**config.mk**
```make
export PLATFORM = ihp-sg13g2
export DESIGN_NAME = wb_stage_buf
export DESIGN_NICKNAME = d
export VERILOG_FILES = /design/src/rtl/wb_pkg.sv /design/src/rtl/wb_fifo.sv /design/src/rtl/wb_stage_buf.sv
export SDC_FILE = /design/constraint.sdc
export NUM_CORES = 1
export LEC_CHECK = 0
export ABC_CLOCK_PERIOD_IN_PS = 1500
export BUFFER_PORTS_ARGS = -buffer_cell sg13g2_buf_4
export CORE_ASPECT_RATIO = 1.75
export CORE_MARGIN = 35
export CORE_UTILIZATION = 44
export DETAILED_ROUTE_END_ITERATION = 12
export PLACE_DENSITY = 0.69
export SLEW_MARGIN = 15
export SYNTH_ARGS = -nofsm -noshare
export SYNTH_HDL_FRONTEND = slang
export SYNTH_HIERARCHICAL = 1
export SYNTH_SLANG_ARGS = --single-unit
```
**constraint.sdc**
```tcl
create_clock -name clk -period 1.5 [get_ports clk]
set_input_delay 0.225 -clock clk [delete_from_list [all_inputs] [get_ports clk]]
set_output_delay 0.225 -clock clk [all_outputs]
set_load 0.005 [all_outputs]
```
**src/rtl/wb_pkg.sv**
```systemverilog
// Shared write-back definitions: result-source encodings and the pending-write entry layout.
package wb_pkg;

  localparam logic [1:0] WB_SEL_ALU  = 2'b00;
  localparam logic [1:0] WB_SEL_MEM  = 2'b01;
  localparam logic [1:0] WB_SEL_LINK = 2'b10;
  localparam logic [1:0] WB_SEL_ILL  = 2'b11;

  localparam int WB_DATA_W = 16;
  localparam int WB_DEST_W = 3;

  typedef struct packed {
    logic [WB_DEST_W-1:0] dest;
    logic [WB_DATA_W-1:0] data;
  } wb_entry_t;

endpackage

```
**src/rtl/wb_fifo.sv**
```systemverilog
// In-order pending-write queue with per-slot valid bits and an oldest-to-youngest view of all slots.
module wb_fifo #(
  parameter  int DEPTH   = 2,
  parameter  int ENTRY_W = 19,
  localparam int PTR_W   = $clog2(DEPTH),
  localparam int CNT_W   = PTR_W + 1
) (
  input  logic                     clk,
  input  logic                     rst_n,
  input  logic                     push,
  input  logic                     pop,
  input  logic [ENTRY_W-1:0]       push_entry,
  output logic [ENTRY_W-1:0]       head_entry,
  output logic [CNT_W-1:0]         count,
  output logic                     full,
  output logic                     empty,
  output logic [DEPTH-1:0]         ent_vld,
  output logic [DEPTH*ENTRY_W-1:0] ent_flat
);

  logic [ENTRY_W-1:0] mem [DEPTH];
  logic [DEPTH-1:0]   slot_vld;
  logic [DEPTH-1:0]   slot_vld_nxt;
  logic [PTR_W-1:0]   wr_ptr;
  logic [PTR_W-1:0]   rd_ptr;
  logic [PTR_W-1:0]   idx;

  // Clear before set: a full-queue push+pop reuses the slot being retired.
  always_comb begin
    slot_vld_nxt = slot_vld;
    if (pop)  slot_vld_nxt[rd_ptr] = 1'b0;
    if (push) slot_vld_nxt[wr_ptr] = 1'b1;
  end

  always_ff @(posedge clk or negedge rst_n) begin
    if (!rst_n) begin
      wr_ptr   <= '0;
      rd_ptr   <= '0;
      count    <= '0;
      slot_vld <= '0;
    end else begin
      if (push) wr_ptr <= wr_ptr + PTR_W'(1);
      if (pop)  rd_ptr <= rd_ptr + PTR_W'(1);
      case ({push, pop})
        2'b10:   count <= count + CNT_W'(1);
        2'b01:   count <= count - CNT_W'(1);
        default: count <= count;
      endcase
      slot_vld <= slot_vld_nxt;
    end
  end

  always_ff @(posedge clk) begin
    if (push) mem[wr_ptr] <= push_entry;
  end

  assign full       = (count == CNT_W'(DEPTH));
  assign empty      = (count == '0);
  assign head_entry = mem[rd_ptr];

  // Slot i of the view is i entries behind the head, so higher i is younger.
  always_comb begin
    idx      = '0;
    ent_vld  = '0;
    ent_flat = '0;
    for (int i = 0; i < DEPTH; i++) begin
      idx                            = rd_ptr + PTR_W'(i);
      ent_vld[i]                     = slot_vld[idx];
      ent_flat[i*ENTRY_W +: ENTRY_W] = mem[idx];
    end
  end

endmodule

```
**src/rtl/wb_stage_buf.sv**
```systemverilog
// Write-back stage: result select, queued register-file writes with grant-based drain, forwarding lookup.
// Optional macro ZERO_REG_EN: register 0 is hardwired (never queued, never forwarded).
module wb_stage_buf
  import wb_pkg::*;
#(
  parameter  int DATA_W = WB_DATA_W,
  parameter  int DEST_W = WB_DEST_W,
  parameter  int DEPTH  = 2,
  localparam int CNT_W  = $clog2(DEPTH) + 1
) (
  input  logic              clk,
  input  logic              rst_n,
  input  logic              in_valid,
  output logic              in_ready,
  input  logic              in_wr_en,
  input  logic [DEST_W-1:0] in_dest,
  input  logic [1:0]        in_sel,
  input  logic [DATA_W-1:0] in_alu,
  input  logic [DATA_W-1:0] in_mem,
  input  logic [DATA_W-1:0] in_link,
  output logic              writ_en,
  output logic [DEST_W-1:0] writ_dest,
  output logic [DATA_W-1:0] writ_data,
  input  logic              writ_gnt,
  output logic [DEST_W-1:0] wb_op_dest,
  output logic              wb_op_valid,
  input  logic [DEST_W-1:0] fwd_dest,
  output logic              fwd_hit,
  output logic [DATA_W-1:0] fwd_data,
  output logic [CNT_W-1:0]  occupancy,
  output logic              sel_err
);

  localparam int ENTRY_W = DEST_W + DATA_W;

  typedef struct packed {
    logic [DEST_W-1:0] dest;
    logic [DATA_W-1:0] data;
  } entry_t;

  function automatic logic [DATA_W-1:0] sel_result(
    input logic [1:0]        sel,
    input logic [DATA_W-1:0] alu,
    input logic [DATA_W-1:0] mem,
    input logic [DATA_W-1:0] link
  );
    case (sel)
      WB_SEL_ALU:  return alu;
      WB_SEL_MEM:  return mem;
      WB_SEL_LINK: return link;
      default:     return '0;
    endcase
  endfunction

  logic                     accept;
  logic                     push;
  logic                     pop;
  logic                     full;
  logic                     empty;
  logic                     dest_live;
  logic                     fwd_q_ok;
  entry_t                   push_entry;
  entry_t                   head_entry;
  entry_t                   slot;
  logic [DEPTH-1:0]         ent_vld;
  logic [DEPTH*ENTRY_W-1:0] ent_flat;

`ifdef ZERO_REG_EN
  assign dest_live = (in_dest != '0);
  assign fwd_q_ok  = (fwd_dest != '0);
`else
  assign dest_live = 1'b1;
  assign fwd_q_ok  = 1'b1;
`endif

  assign writ_en         = ~empty;
  assign pop             = writ_en & writ_gnt;
  assign in_ready        = ~full | pop;
  assign accept          = in_valid & in_ready;
  assign push            = accept & in_wr_en & dest_live;
  assign push_entry.dest = in_dest;
  assign push_entry.data = sel_result(in_sel, in_alu, in_mem, in_link);

  wb_fifo #(
    .DEPTH   (DEPTH),
    .ENTRY_W (ENTRY_W)
  ) u_fifo (
    .clk        (clk),
    .rst_n      (rst_n),
    .push       (push),
    .pop        (pop),
    .push_entry (push_entry),
    .head_entry (head_entry),
    .count      (occupancy),
    .full       (full),
    .empty      (empty),
    .ent_vld    (ent_vld),
    .ent_flat   (ent_flat)
  );

  always_ff @(posedge clk or negedge rst_n) begin
    if (!rst_n)                              sel_err <= 1'b0;
    else if (accept && in_sel == WB_SEL_ILL) sel_err <= 1'b1;
  end

  // Storage is not reset, so head fields are forced to 0 while the queue is empty.
  assign writ_dest   = writ_en ? head_entry.dest : '0;
  assign writ_data   = writ_en ? head_entry.data : '0;
  assign wb_op_dest  = writ_dest;
  assign wb_op_valid = writ_en;

  // Scan oldest to youngest so the last match (youngest) overrides.
  always_comb begin
    fwd_hit  = 1'b0;
    fwd_data = '0;
    slot     = '0;
    if (fwd_q_ok) begin
      for (int i = 0; i < DEPTH; i++) begin
        slot = entry_t'(ent_flat[i*ENTRY_W +: ENTRY_W]);
        if (ent_vld[i] && slot.dest == fwd_dest) begin
          fwd_hit  = 1'b1;
          fwd_data = slot.data;
        end
      end
    end
  end

endmodule

```
==> out/summary.txt, run 1 <==
Port Buffers = 105
P_sw = 2160 µW
Register area share after synthesis = 0.376
Crit path largest cell delay = 0.21 ns
Post-route ant nets = 0
Hold WS = 0.249 ns
Seq pwr share = 0.350
Tap cells = 0
Placed cells = 481
Combinational power share = 0.551
Failing checks = negative setup slack
Crit path time final = 1.54 ns
I/O pin count = 106
Ys Warns = 4
Max-fanout violation count = 0
CP max stage cell = dfrbpq_2
Fin worst setup slack = -0.0391 ns
Drc violations = 0
CTS Hold Bufs = 0
Sw Ratio = 0.284
RSZ-0062 raised after global routing = true
Critical path data arrival time = 1.31 ns
Hold Vio Cnt, Final = 0
Non-filler cells in the finished layout = 503
Cells after synthesis = 341
Max VDD drop = 10.0 mV
Most common cell after layout, fill and taps aside = buf_4
Distinct cells, synth = 22
Die Ht = 223 µm
Kind of critical path = flop to output pin
Fraction of layout cells with a size suffix above 1 = 0.334
Maxcap violations = 0
Vias per std cell = 5.40
Max Clock Freq = 650 MHz
Initial antenna violation count = 0
Fin nets = 563
Row count = 39
Worst-path cell chain = buf_8 -> mux2_1 -> xor2_1 -> buf_8 -> buf_16 -> nor4_2 -> mux2_1 -> buf_8
Fillers = 654
Number of synthesized register bits = 45
Die area = 35000 µm²
Clock Tree Buf Depth = 2
Antenna cells = 0
Syn_area_per_cell = 17.2 µm²
Internal power = 5430 µW
Largest net degree at the start of global routing = 9
Hold Path Class = input pin to flop
Slew HR = 0.892
Predominant post-synthesis flop cell = dfrbpq_1
Clk pwr share = 0.099
Reg clk slew, reported paths = 0.03 ns
Crit path top cell by count = buf_8
Placer Congestion = 0.570
Fin util = 0.661
CTS H-tree lvls = 3
Status = finished, violations left
Detailed placement HPWL = 12700 µm
Critical Path RT = 1.27 ns
Detailed Routing Iterations Pass 1 = 4
Area of the core = 12800 µm²
Routed Wire Length = 15200 µm
Final period utilization = 1.03
First-pass GRT wire length = 22000 µm
CTS Sinks = 45
GRT overflow = 0
Worst Setup Start Kind = flop
Commonest cells after routing, fill and taps aside = buf_4, mux2_1, dfrbpq_1, nor2b_1, tiehi
Clock Tree Root = buf_8
Clock skew = 0.00151 ns
Final Slew Violations = 0
Crit end category = output pin
GRT Total Usage = 0.0593
Pwr/cell area = 897 nW/µm²
Total CTS buffers = 9
Leak Pwr = 0.344 µW
Die Wd = 157 µm
Mapped Area = 5870 µm²
Via Count = 2715
Drt wl/cell = 30.3 µm
Crit path max fanout = 8
Layout area overhead = 44.2%
Initial core utilization = 0.458
Vias in the first global route = 3032
Clock Latency Late Sink = 0.17 ns
TritonCTS clock tree = done
Pre-CTS setup slack = 0.0128 ns
Final setup vio count = 17
1st-iter DRT viols = 165
Worst-margin pin slew = 0.272 ns
power groups by stage:
stage	logic [µW]	clock network, µW	registers, µW
6_report	4190	748	2660
5_1_grt	4510	808	2710
4_1_cts	3920	762	2650
3_5_place_dp	3330	0	2660
3_3_place_gp	3300	0	2640
2_1_floorplan	2340	0	2550
registers in the layout (all words and copies together) (netlist names):
register / flops
u_fifo/rd_ptr: 1
u_fifo/mem: 38
u_fifo/slot_vld: 2
sel_err: 1
u_fifo/count: 2
u_fifo/wr_ptr: 1
final timing paths:
check | from | end | slack (ns) | cells after the start
min in group asynchronous | rst_n | u_fifo/rd_ptr | 0.26 | 1
hold / removal | in_dest[0] | u_fifo/mem[1][16] | 0.25 | 2
max in group asynchronous | rst_n | u_fifo/slot_vld[1] | 1.22 | 1
hold reg to reg | sel_err | sel_err | 0.28 | 2
setup reg to reg | u_fifo/count[0] | u_fifo/mem[1][8] | 0.16 | 8
setup / recovery | u_fifo/rd_ptr | fwd_data[5] | -0.04 | 8
worst max-delay path, delay by kind of cell (launching register included):
kind / cells / cell delay [ns]
flops: 1 / 0.21
buf+inv: 4 / 0.35
simple gates: 1 / 0.13
xor+xnor: 1 / 0.12
mux: 2 / 0.31
routing by layer:
layer   vias up  share of wire  global-route usage  wire, µm
Metal5        -              0                   0         0
Metal4        0          0.024                   0       367
Metal3       23           0.44              0.0924      6670
Metal2     1219           0.54               0.151      8190
Metal1     1473              -                   -         -
logic make-up after synthesis:
group,Yosys count,synth area share
AND/OR/NAND/NOR,101,0.151
flip-flops,45,0.376
XOR/XNOR,11,0.0272
AO/OA/AOI/OAI,37,0.0581
buffers and inverters,52,0.0968
multiplexers,94,0.291
other,1,0.00124
synthesized netlist by cell type (2+ instances only):
cell / count / area [µm²]
nor2_1: 3 / 21.8
nand2b_1: 3 / 27.2
o21ai_1: 19 / 172
a21oi_1: 16 / 145
nand2_1: 37 / 269
xor2_1: 5 / 72.6
inv_1: 4 / 21.8
buf_8: 10 / 236
buf_4: 4 / 58.1
xnor2_1: 6 / 87.1
buf_2: 3 / 27.2
mux2_1: 94 / 1710
buf_1: 31 / 225
nor2b_2: 2 / 25.4
nor2b_1: 38 / 345
nor4_1: 16 / 174
dfrbpq_1: 45 / 2200
cell type report:
class | count | area, µm² | share of cell area
clock buffer | 9 | 212 | 0.0251
inverter | 4 | 21.8 | 0.00257
multi-input combinational | 243 | 3260 | 0.386
tie | 38 | 276 | 0.0326
sequential | 45 | 2210 | 0.261
timing repair buffer | 161 | 2470 | 0.292
clock inverter | 3 | 16.3 | 0.00193
repair_timing:
item,in CTS,in global routing
setup endpoints to repair,25,25
endpoints found under the hold margin,0,0
gates resized for setup,51,14
setup buffers,9,2
pin swaps,9,4
metrics by stage:
step | setup TNS (ns) | total power [µW] | cell area [µm²]
after CTS | -0.624 | 7340 | 8300
final | -0.436 | 7590 | 8460
after global placement | 0 | 5940 | 7560
after detailed placement | 0 | 5990 | 7560
after global routing | -2.05 | 8020 | 8460
after floorplan | 0 | 4890 | 6140
Power figures use the tool's default switching activity.
==> run 2: changes to the inputs <==
- SETUP_SLACK_MARGIN: default -> 0.1
==> run 2 against run 1 <==
  * First-iteration DRC count is 0.61% lower
  * Final cell count decreased by 0.20%
  * Largest cell class unchanged
  * Critical endpoint unchanged
  * Worst setup slack better by 0.0054 ns
  * The run still ends with negative setup slack unresolved
  * Register-to-register slack better by 0.07 ns
  * Clock skew about the same
  * Global-route usage barely moved
  * Flip-flop and latch count unchanged
  * Critical path type unchanged
==> out/summary.txt, run 2 (same netlist as run 1, synthesis figures left out) <==
Max FFs per register = 38 (unchanged)
Worst-margin pin slew = 0.271 ns (was 0.272 ns)
Setup TNS = -0.339 ns (was -0.436 ns)
Via Count = 2690 (was 2715)
Crit path time final = 1.53 ns (was 1.54 ns)
Final period utilization = 1.02 (was 1.03)
CTS Sinks = 45 (unchanged)
Antenna cells = 0 (unchanged)
Failing checks = negative setup slack (unchanged)
GRT Total Usage = 0.0589 (was 0.0593)
Status = finished, violations left (unchanged)
Final Slew Violations = 0 (unchanged)
Area of the core = 12800 µm² (unchanged)
Hold Path Class = input pin to flop (unchanged)
Routed length on Metal3 = 6600 µm (was 6670 µm)
Regs by FF count = u_fifo/mem (38), u_fifo/count (2), u_fifo/slot_vld (2) (unchanged)
Fin worst setup slack = -0.0336 ns (was -0.0391 ns)
Reg clk slew, reported paths = 0.03 ns (about the same)
Clock skew = 0.00139 ns (was 0.00151 ns)
Pwr/cell area = 884 nW/µm² (was 897 nW/µm²)
Post-route ant nets = 0 (unchanged)
Drc violations = 0 (unchanged)
GRT overflow = 0 (unchanged)
CTS H-tree lvls = 3 (unchanged)
Detailed Routing Iterations Pass 1 = 4 (unchanged)
Die Wd = 157 µm (unchanged)
Post-route cell area = 8400 µm² (was 8460 µm²)
Critical Path RT = 1.27 ns (about the same)
Row count = 39 (unchanged)
Fin nets = 562 (was 563)
Hold WS = 0.248 ns (was 0.249 ns)
Initial core utilization = 0.458 (unchanged)
Clock Tree Buf Depth = 2 (unchanged)
Max-fanout violation count = 0 (unchanged)
I/O pin count = 106 (unchanged)
Metal4 Wirelength = 52 µm (was 367 µm)
Clock Latency Late Sink = 0.17 ns (about the same)
Drt wl/cell = 29.7 µm (was 30.3 µm)
Slew HR = 0.892 (about the same)
Fillers = 668 (was 654)
Die Ht = 223 µm (unchanged)
Max VDD drop = 6.80 mV (was 10.0 mV)
Fraction of layout cells with a size suffix above 1 = 0.341 (was 0.334)
Die area = 35000 µm² (unchanged)
Fin util = 0.656 (was 0.661)
Commonest cells after routing, fill and taps aside = buf_4, mux2_1, dfrbpq_1, nor2b_1, tiehi (unchanged)
Crit end category = output pin (unchanged)
1st-iter DRT viols = 164 (was 165)
Detailed placement HPWL = 12700 µm (unchanged)
Port Buffers = 105 (unchanged)
TritonCTS clock tree = done (unchanged)
Tap cells = 0 (unchanged)
Hold Vio Cnt, Final = 0 (unchanged)
Largest register by flop count = u_fifo/mem (unchanged)
First-pass GRT wire length = 21900 µm (was 22000 µm)
Max Clock Freq = 652 MHz (was 650 MHz)
Kind of critical path = flop to output pin (unchanged)
Routed Wire Length = 14900 µm (was 15200 µm)
Maxcap violations = 0 (unchanged)
Placer Congestion = 0.570 (unchanged)
Total CTS buffers = 9 (unchanged)
Vias per std cell = 5.36 (was 5.40)
Critical path data arrival time = 1.31 ns (about the same)
Clock Tree Root = buf_8 (unchanged)
Leak Pwr = 0.345 µW (was 0.344 µW)
Layout area overhead = 43.2% (was 44.2%)
RSZ-0062 raised after global routing = true (unchanged)
Most common cell after layout, fill and taps aside = buf_4 (unchanged)
Metal2 Wirelength = 8270 µm (was 8190 µm)
Worst Setup Start Kind = flop (unchanged)
Vias in the first global route = 2999 (was 3032)
Initial antenna violation count = 0 (unchanged)
Crit path max fanout = 8 (unchanged)
DP Area = 7560 µm² (unchanged)
Final setup vio count = 16 (was 17)
Largest net degree at the start of global routing = 9 (unchanged)
## run 2: cell count changes in the layout (fill, tap and decap cells not counted)
cell      previous run  this run
buf_16               5         2
dfrbpq_2             1         2
buf_4              101       105
dfrbpq_1            44        43
buf_8               31        33
buf_2                9         8
buf_1               24        21
## run 2: per-layer routing
metal | GRT usage | up-vias | share of wire
Metal5 | 0 | - | 0
Metal4 | 0 | 0 | 0.0035
Metal3 | 0.0913 | 10 | 0.44
Metal2 | 0.150 | 1212 | 0.55
Metal1 | - | 1468 | -
## run 2: final timing paths
path | from | end | slack [ns] | cells past startpoint
worst max-delay path | u_fifo/rd_ptr | fwd_data[5] | -0.03 | 8
max in group asynchronous | rst_n | u_fifo/slot_vld[1] | 1.22 | 1
min in group asynchronous | rst_n | u_fifo/rd_ptr | 0.26 | 1
worst min-delay path | in_dest[2] | u_fifo/mem[1][18] | 0.25 | 2
worst min register to register | sel_err | sel_err | 0.28 | 2
worst max register to register | u_fifo/count[1] | u_fifo/mem[0][6] | 0.23 | 7
## run 2: final cells by class
class / count / area (µm²) / share of cell area
multi-input combinational: 243 / 3260 / 0.388
timing repair buffer: 160 / 2410 / 0.286
sequential: 45 / 2210 / 0.263
tie: 38 / 276 / 0.0328
clock buffer: 9 / 212 / 0.0253
inverter: 4 / 21.8 / 0.00259
clock inverter: 3 / 16.3 / 0.00194
## run 2: what timing repair did
action / in CTS / in global routing
endpoints found under the setup margin: 31 / 56
hold buffers: 0 / 0
setup buffers: 7 / 2
gates resized for setup: 50 / 18
pin swaps: 6 / 6
## run 2: stage by stage
stage                     setup slack, ns  std cells  total power, µW
final                             -0.0336        502             7430
after global routing               -0.129        502             7870
after CTS                         -0.0527        500             7280
after detailed placement           0.0128        481             5990
after global placement            0.00509        481             5940
after floorplan                     0.124        378             4890
## run 2: critical path, stage by stage, from the launching register on
cell      delay, ns
dfrbpq_2       0.21
buf_8          0.08
mux2_1         0.17
xor2_1         0.12
buf_8          0.11
buf_16         0.08
nor4_2         0.13
mux2_1         0.14
buf_8          0.08
## run 2: where the power goes
part	switching, µW	internal (µW)
clock	298	446
combinational	1520	2510
sequential	289	2370
==> run 3: changes to the inputs <==
- ABC_CLOCK_PERIOD_IN_PS: 1500 -> 1300
- PLACE_DENSITY: 0.69 -> 0.72
- clock period: 1.5 -> 1.3 ns (I/O delays scaled with it)
==> run 3 against run 2 <==
  * The run still ends with negative setup slack unresolved
  * Clock power up 16%
  * Design area up 3.2%
  * Final cell count up 7.0%
  * Via count up 2.6%
  * Non-clock buffer count up 35
  * Die area unchanged
  * Utilization up 2.1 points
  * Register-to-register slack worse by 0.04 ns
  * Highest routed layer unchanged
  * Clock skew about the same
  * Critical path depth down 1
==> out/summary.txt, run 3 (same netlist as run 1, synthesis figures left out) <==
Placed cells = 501 (was 481)
Pwr/cell area = 1030 nW/µm² (was 884 nW/µm²)
Fin worst setup slack = -0.240 ns (was -0.0336 ns)
CTS Sinks = 45 (unchanged)
Top Metal Used = Metal4 (unchanged)
Internal power = 6340 µW (was 5320 µW)
Clock Latency Late Sink = 0.17 ns (about the same)
Row count = 39 (unchanged)
Failing checks = negative setup slack (unchanged)
Crit path max fanout = 8 (unchanged)
Max-fanout violation count = 0 (unchanged)
DP Area = 7830 µm² (was 7560 µm²)
Status = finished, violations left (unchanged)
TritonCTS clock tree = done (unchanged)
Max Clock Freq = 649 MHz
Initial core utilization = 0.458 (unchanged)
Vias per std cell = 5.14 (was 5.36)
CTS Hold Bufs = 0 (unchanged)
Tap cells = 0 (unchanged)
Placer Congestion = 0.580 (was 0.570)
Max VDD drop = 9.80 mV (was 6.80 mV)
Critical path data arrival time = 1.35 ns (was 1.31 ns)
Drt wl/cell = 28.4 µm (was 29.7 µm)
GRT overflow = 0 (unchanged)
Port Buffers = 105 (unchanged)
Seq pwr share = 0.344 (was 0.358)
First-pass GRT wire length = 21700 µm (was 21900 µm)
Regs by FF count = u_fifo/mem (38), u_fifo/count (2), u_fifo/slot_vld (2) (unchanged)
Metal4 Wirelength = 136 µm (was 52 µm)
Largest net degree at the start of global routing = 9 (unchanged)
CP max stage cell = dfrbpq_2 (unchanged)
Clock Tree Root = buf_8 (unchanged)
Area of the core = 12800 µm² (unchanged)
Clock skew = 0.00147 ns (was 0.00139 ns)
Crit end category = output pin (unchanged)
Metal2 Wirelength = 8410 µm (was 8270 µm)
RSZ-0062 raised after global routing = true (unchanged)
Final Slew Violations = 0 (unchanged)
Die Ht = 223 µm (unchanged)
Final setup vio count = 24 (was 16)
Max FFs per register = 38 (unchanged)
I/O pin count = 106 (unchanged)
Commonest cells after routing, fill and taps aside = buf_4, mux2_1, buf_1, dfrbpq_1, tiehi (was buf_4, mux2_1, dfrbpq_1, nor2b_1, tiehi)
Final period utilization = 1.18
Total CTS buffers = 9 (unchanged)
Reg clk slew, reported paths = 0.03 ns (about the same)
Layout area overhead = 47.7% (was 43.2%)
Leak Pwr = 0.336 µW (was 0.345 µW)
Worst Setup Start Kind = flop (unchanged)
GRT Total Usage = 0.0577 (was 0.0589)
Worst-path cell chain = mux2_1 -> xor2_1 -> buf_4 -> buf_1 -> nor4_2 -> mux2_2 -> buf_8 (was buf_8 -> mux2_1 -> xor2_1 -> buf_8 -> buf_16 -> nor4_2 -> mux2_1 -> buf_8)
Combinational power share = 0.558 (was 0.542)
Sw Ratio = 0.287 (was 0.284)
Routed length on Metal3 = 6740 µm (was 6600 µm)
Clk pwr share = 0.097 (was 0.100)
Crit path largest cell delay = 0.24 ns (was 0.21 ns)
Setup TNS = -3.61 ns (was -0.339 ns)
Die Wd = 157 µm (unchanged)
Critical Path RT = 1.11 ns (was 1.27 ns)
Initial antenna violation count = 0 (unchanged)
P_sw = 2550 µW (was 2110 µW)
Hold Path Class = input pin to flop (unchanged)
Post-route cell area = 8670 µm² (was 8400 µm²)
Detailed placement HPWL = 12800 µm (was 12700 µm)
Antenna cells = 0 (unchanged)
Worst-margin pin slew = 0.213 ns (was 0.271 ns)
Drc violations = 0 (unchanged)
Clock Tree Buf Depth = 2 (unchanged)
Crit path time final = 1.54 ns
Non-filler cells in the finished layout = 537 (was 502)
Routed Wire Length = 15300 µm (was 14900 µm)
Post-route ant nets = 0 (unchanged)
Die area = 35000 µm² (unchanged)
Hold WS = 0.215 ns (was 0.248 ns)
CTS H-tree lvls = 3 (unchanged)
Hold Vio Cnt, Final = 0 (unchanged)
Maxcap violations = 0 (unchanged)
Kind of critical path = flop to output pin (unchanged)
Slew HR = 0.915 (was 0.892)
Detailed Routing Iterations Pass 1 = 4 (unchanged)
Via Count = 2759 (was 2690)
Most common cell after layout, fill and taps aside = buf_4 (unchanged)
Largest register by flop count = u_fifo/mem (unchanged)
Fin nets = 597 (was 562)
Fraction of layout cells with a size suffix above 1 = 0.343 (was 0.341)
1st-iter DRT viols = 114 (was 164)
Vias in the first global route = 2895 (was 2999)
-- run 3: what timing repair did --
action | CTS | global route
cloned | 0 | 0
pin swaps | 9 | 9
gates resized for setup | 31 | 30
setup buffers | 11 | 13
endpoints found under the setup margin | 65 | 72
-- run 3: critical path: cells and delay by family (launching register included) --
family	cells	cell delay, ns
mux	2	0.35
buf+inv	3	0.36
flops	1	0.24
xor+xnor	1	0.17
simple gates	1	0.03
-- run 3: power groups by stage --
| stage | logic (µW) | clock network (µW) | registers (µW) |
|---|---|---|---|
| after CTS | 4580 | 873 | 3060 |
| after global placement | 4130 | 0 | 3040 |
| after detailed placement | 4190 | 0 | 3070 |
| after floorplan | 2870 | 0 | 2950 |
| after global routing | 5340 | 928 | 3120 |
| final | 4970 | 864 | 3060 |
-- run 3: worst paths after layout --
| check | cells past startpoint | slack (ns) | start | to |
|---|---|---|---|---|
| hold / removal | 2 | 0.22 | in_dest[2] | u_fifo/mem[0][18] |
| setup / recovery | 7 | -0.24 | u_fifo/rd_ptr | fwd_data[13] |
| setup reg to reg | 8 | 0.19 | u_fifo/count[1] | u_fifo/count[0] |
| min in group asynchronous | 1 | 0.23 | rst_n | u_fifo/rd_ptr |
| max in group asynchronous | 1 | 1.05 | rst_n | u_fifo/slot_vld[0] |
| hold reg to reg | 2 | 0.29 | sel_err | sel_err |
-- run 3: metal layers --
metal | vias to the layer above | track usage
Metal1 | 1544 | -
Metal3 | 24 | 0.0895
Metal4 | 0 | 0
Metal5 | - | 0
Metal2 | 1191 | 0.147
-- run 3: stage by stage --
stage | worst slack (ns) | utilization | total power (µW)
3_5_place_dp | -0.196 | 0.612 | 7260
6_report | -0.240 | 0.677 | 8900
2_1_floorplan | 0.0314 | - | 5820
5_1_grt | -0.317 | 0.677 | 9390
4_1_cts | -0.225 | 0.651 | 8520
3_3_place_gp | -0.133 | 0.612 | 7170
-- run 3: area by class of cell --
type | count | area [µm²]
Tie cell | 38 | 276
Clock inverter | 3 | 16.3
Multi-Input combinational cell | 243 | 3300
Sequential cell | 45 | 2210
Inverter | 4 | 21.8
Clock buffer | 9 | 212
Timing Repair Buffer | 195 | 2630
Fill cell | 626 | 4140
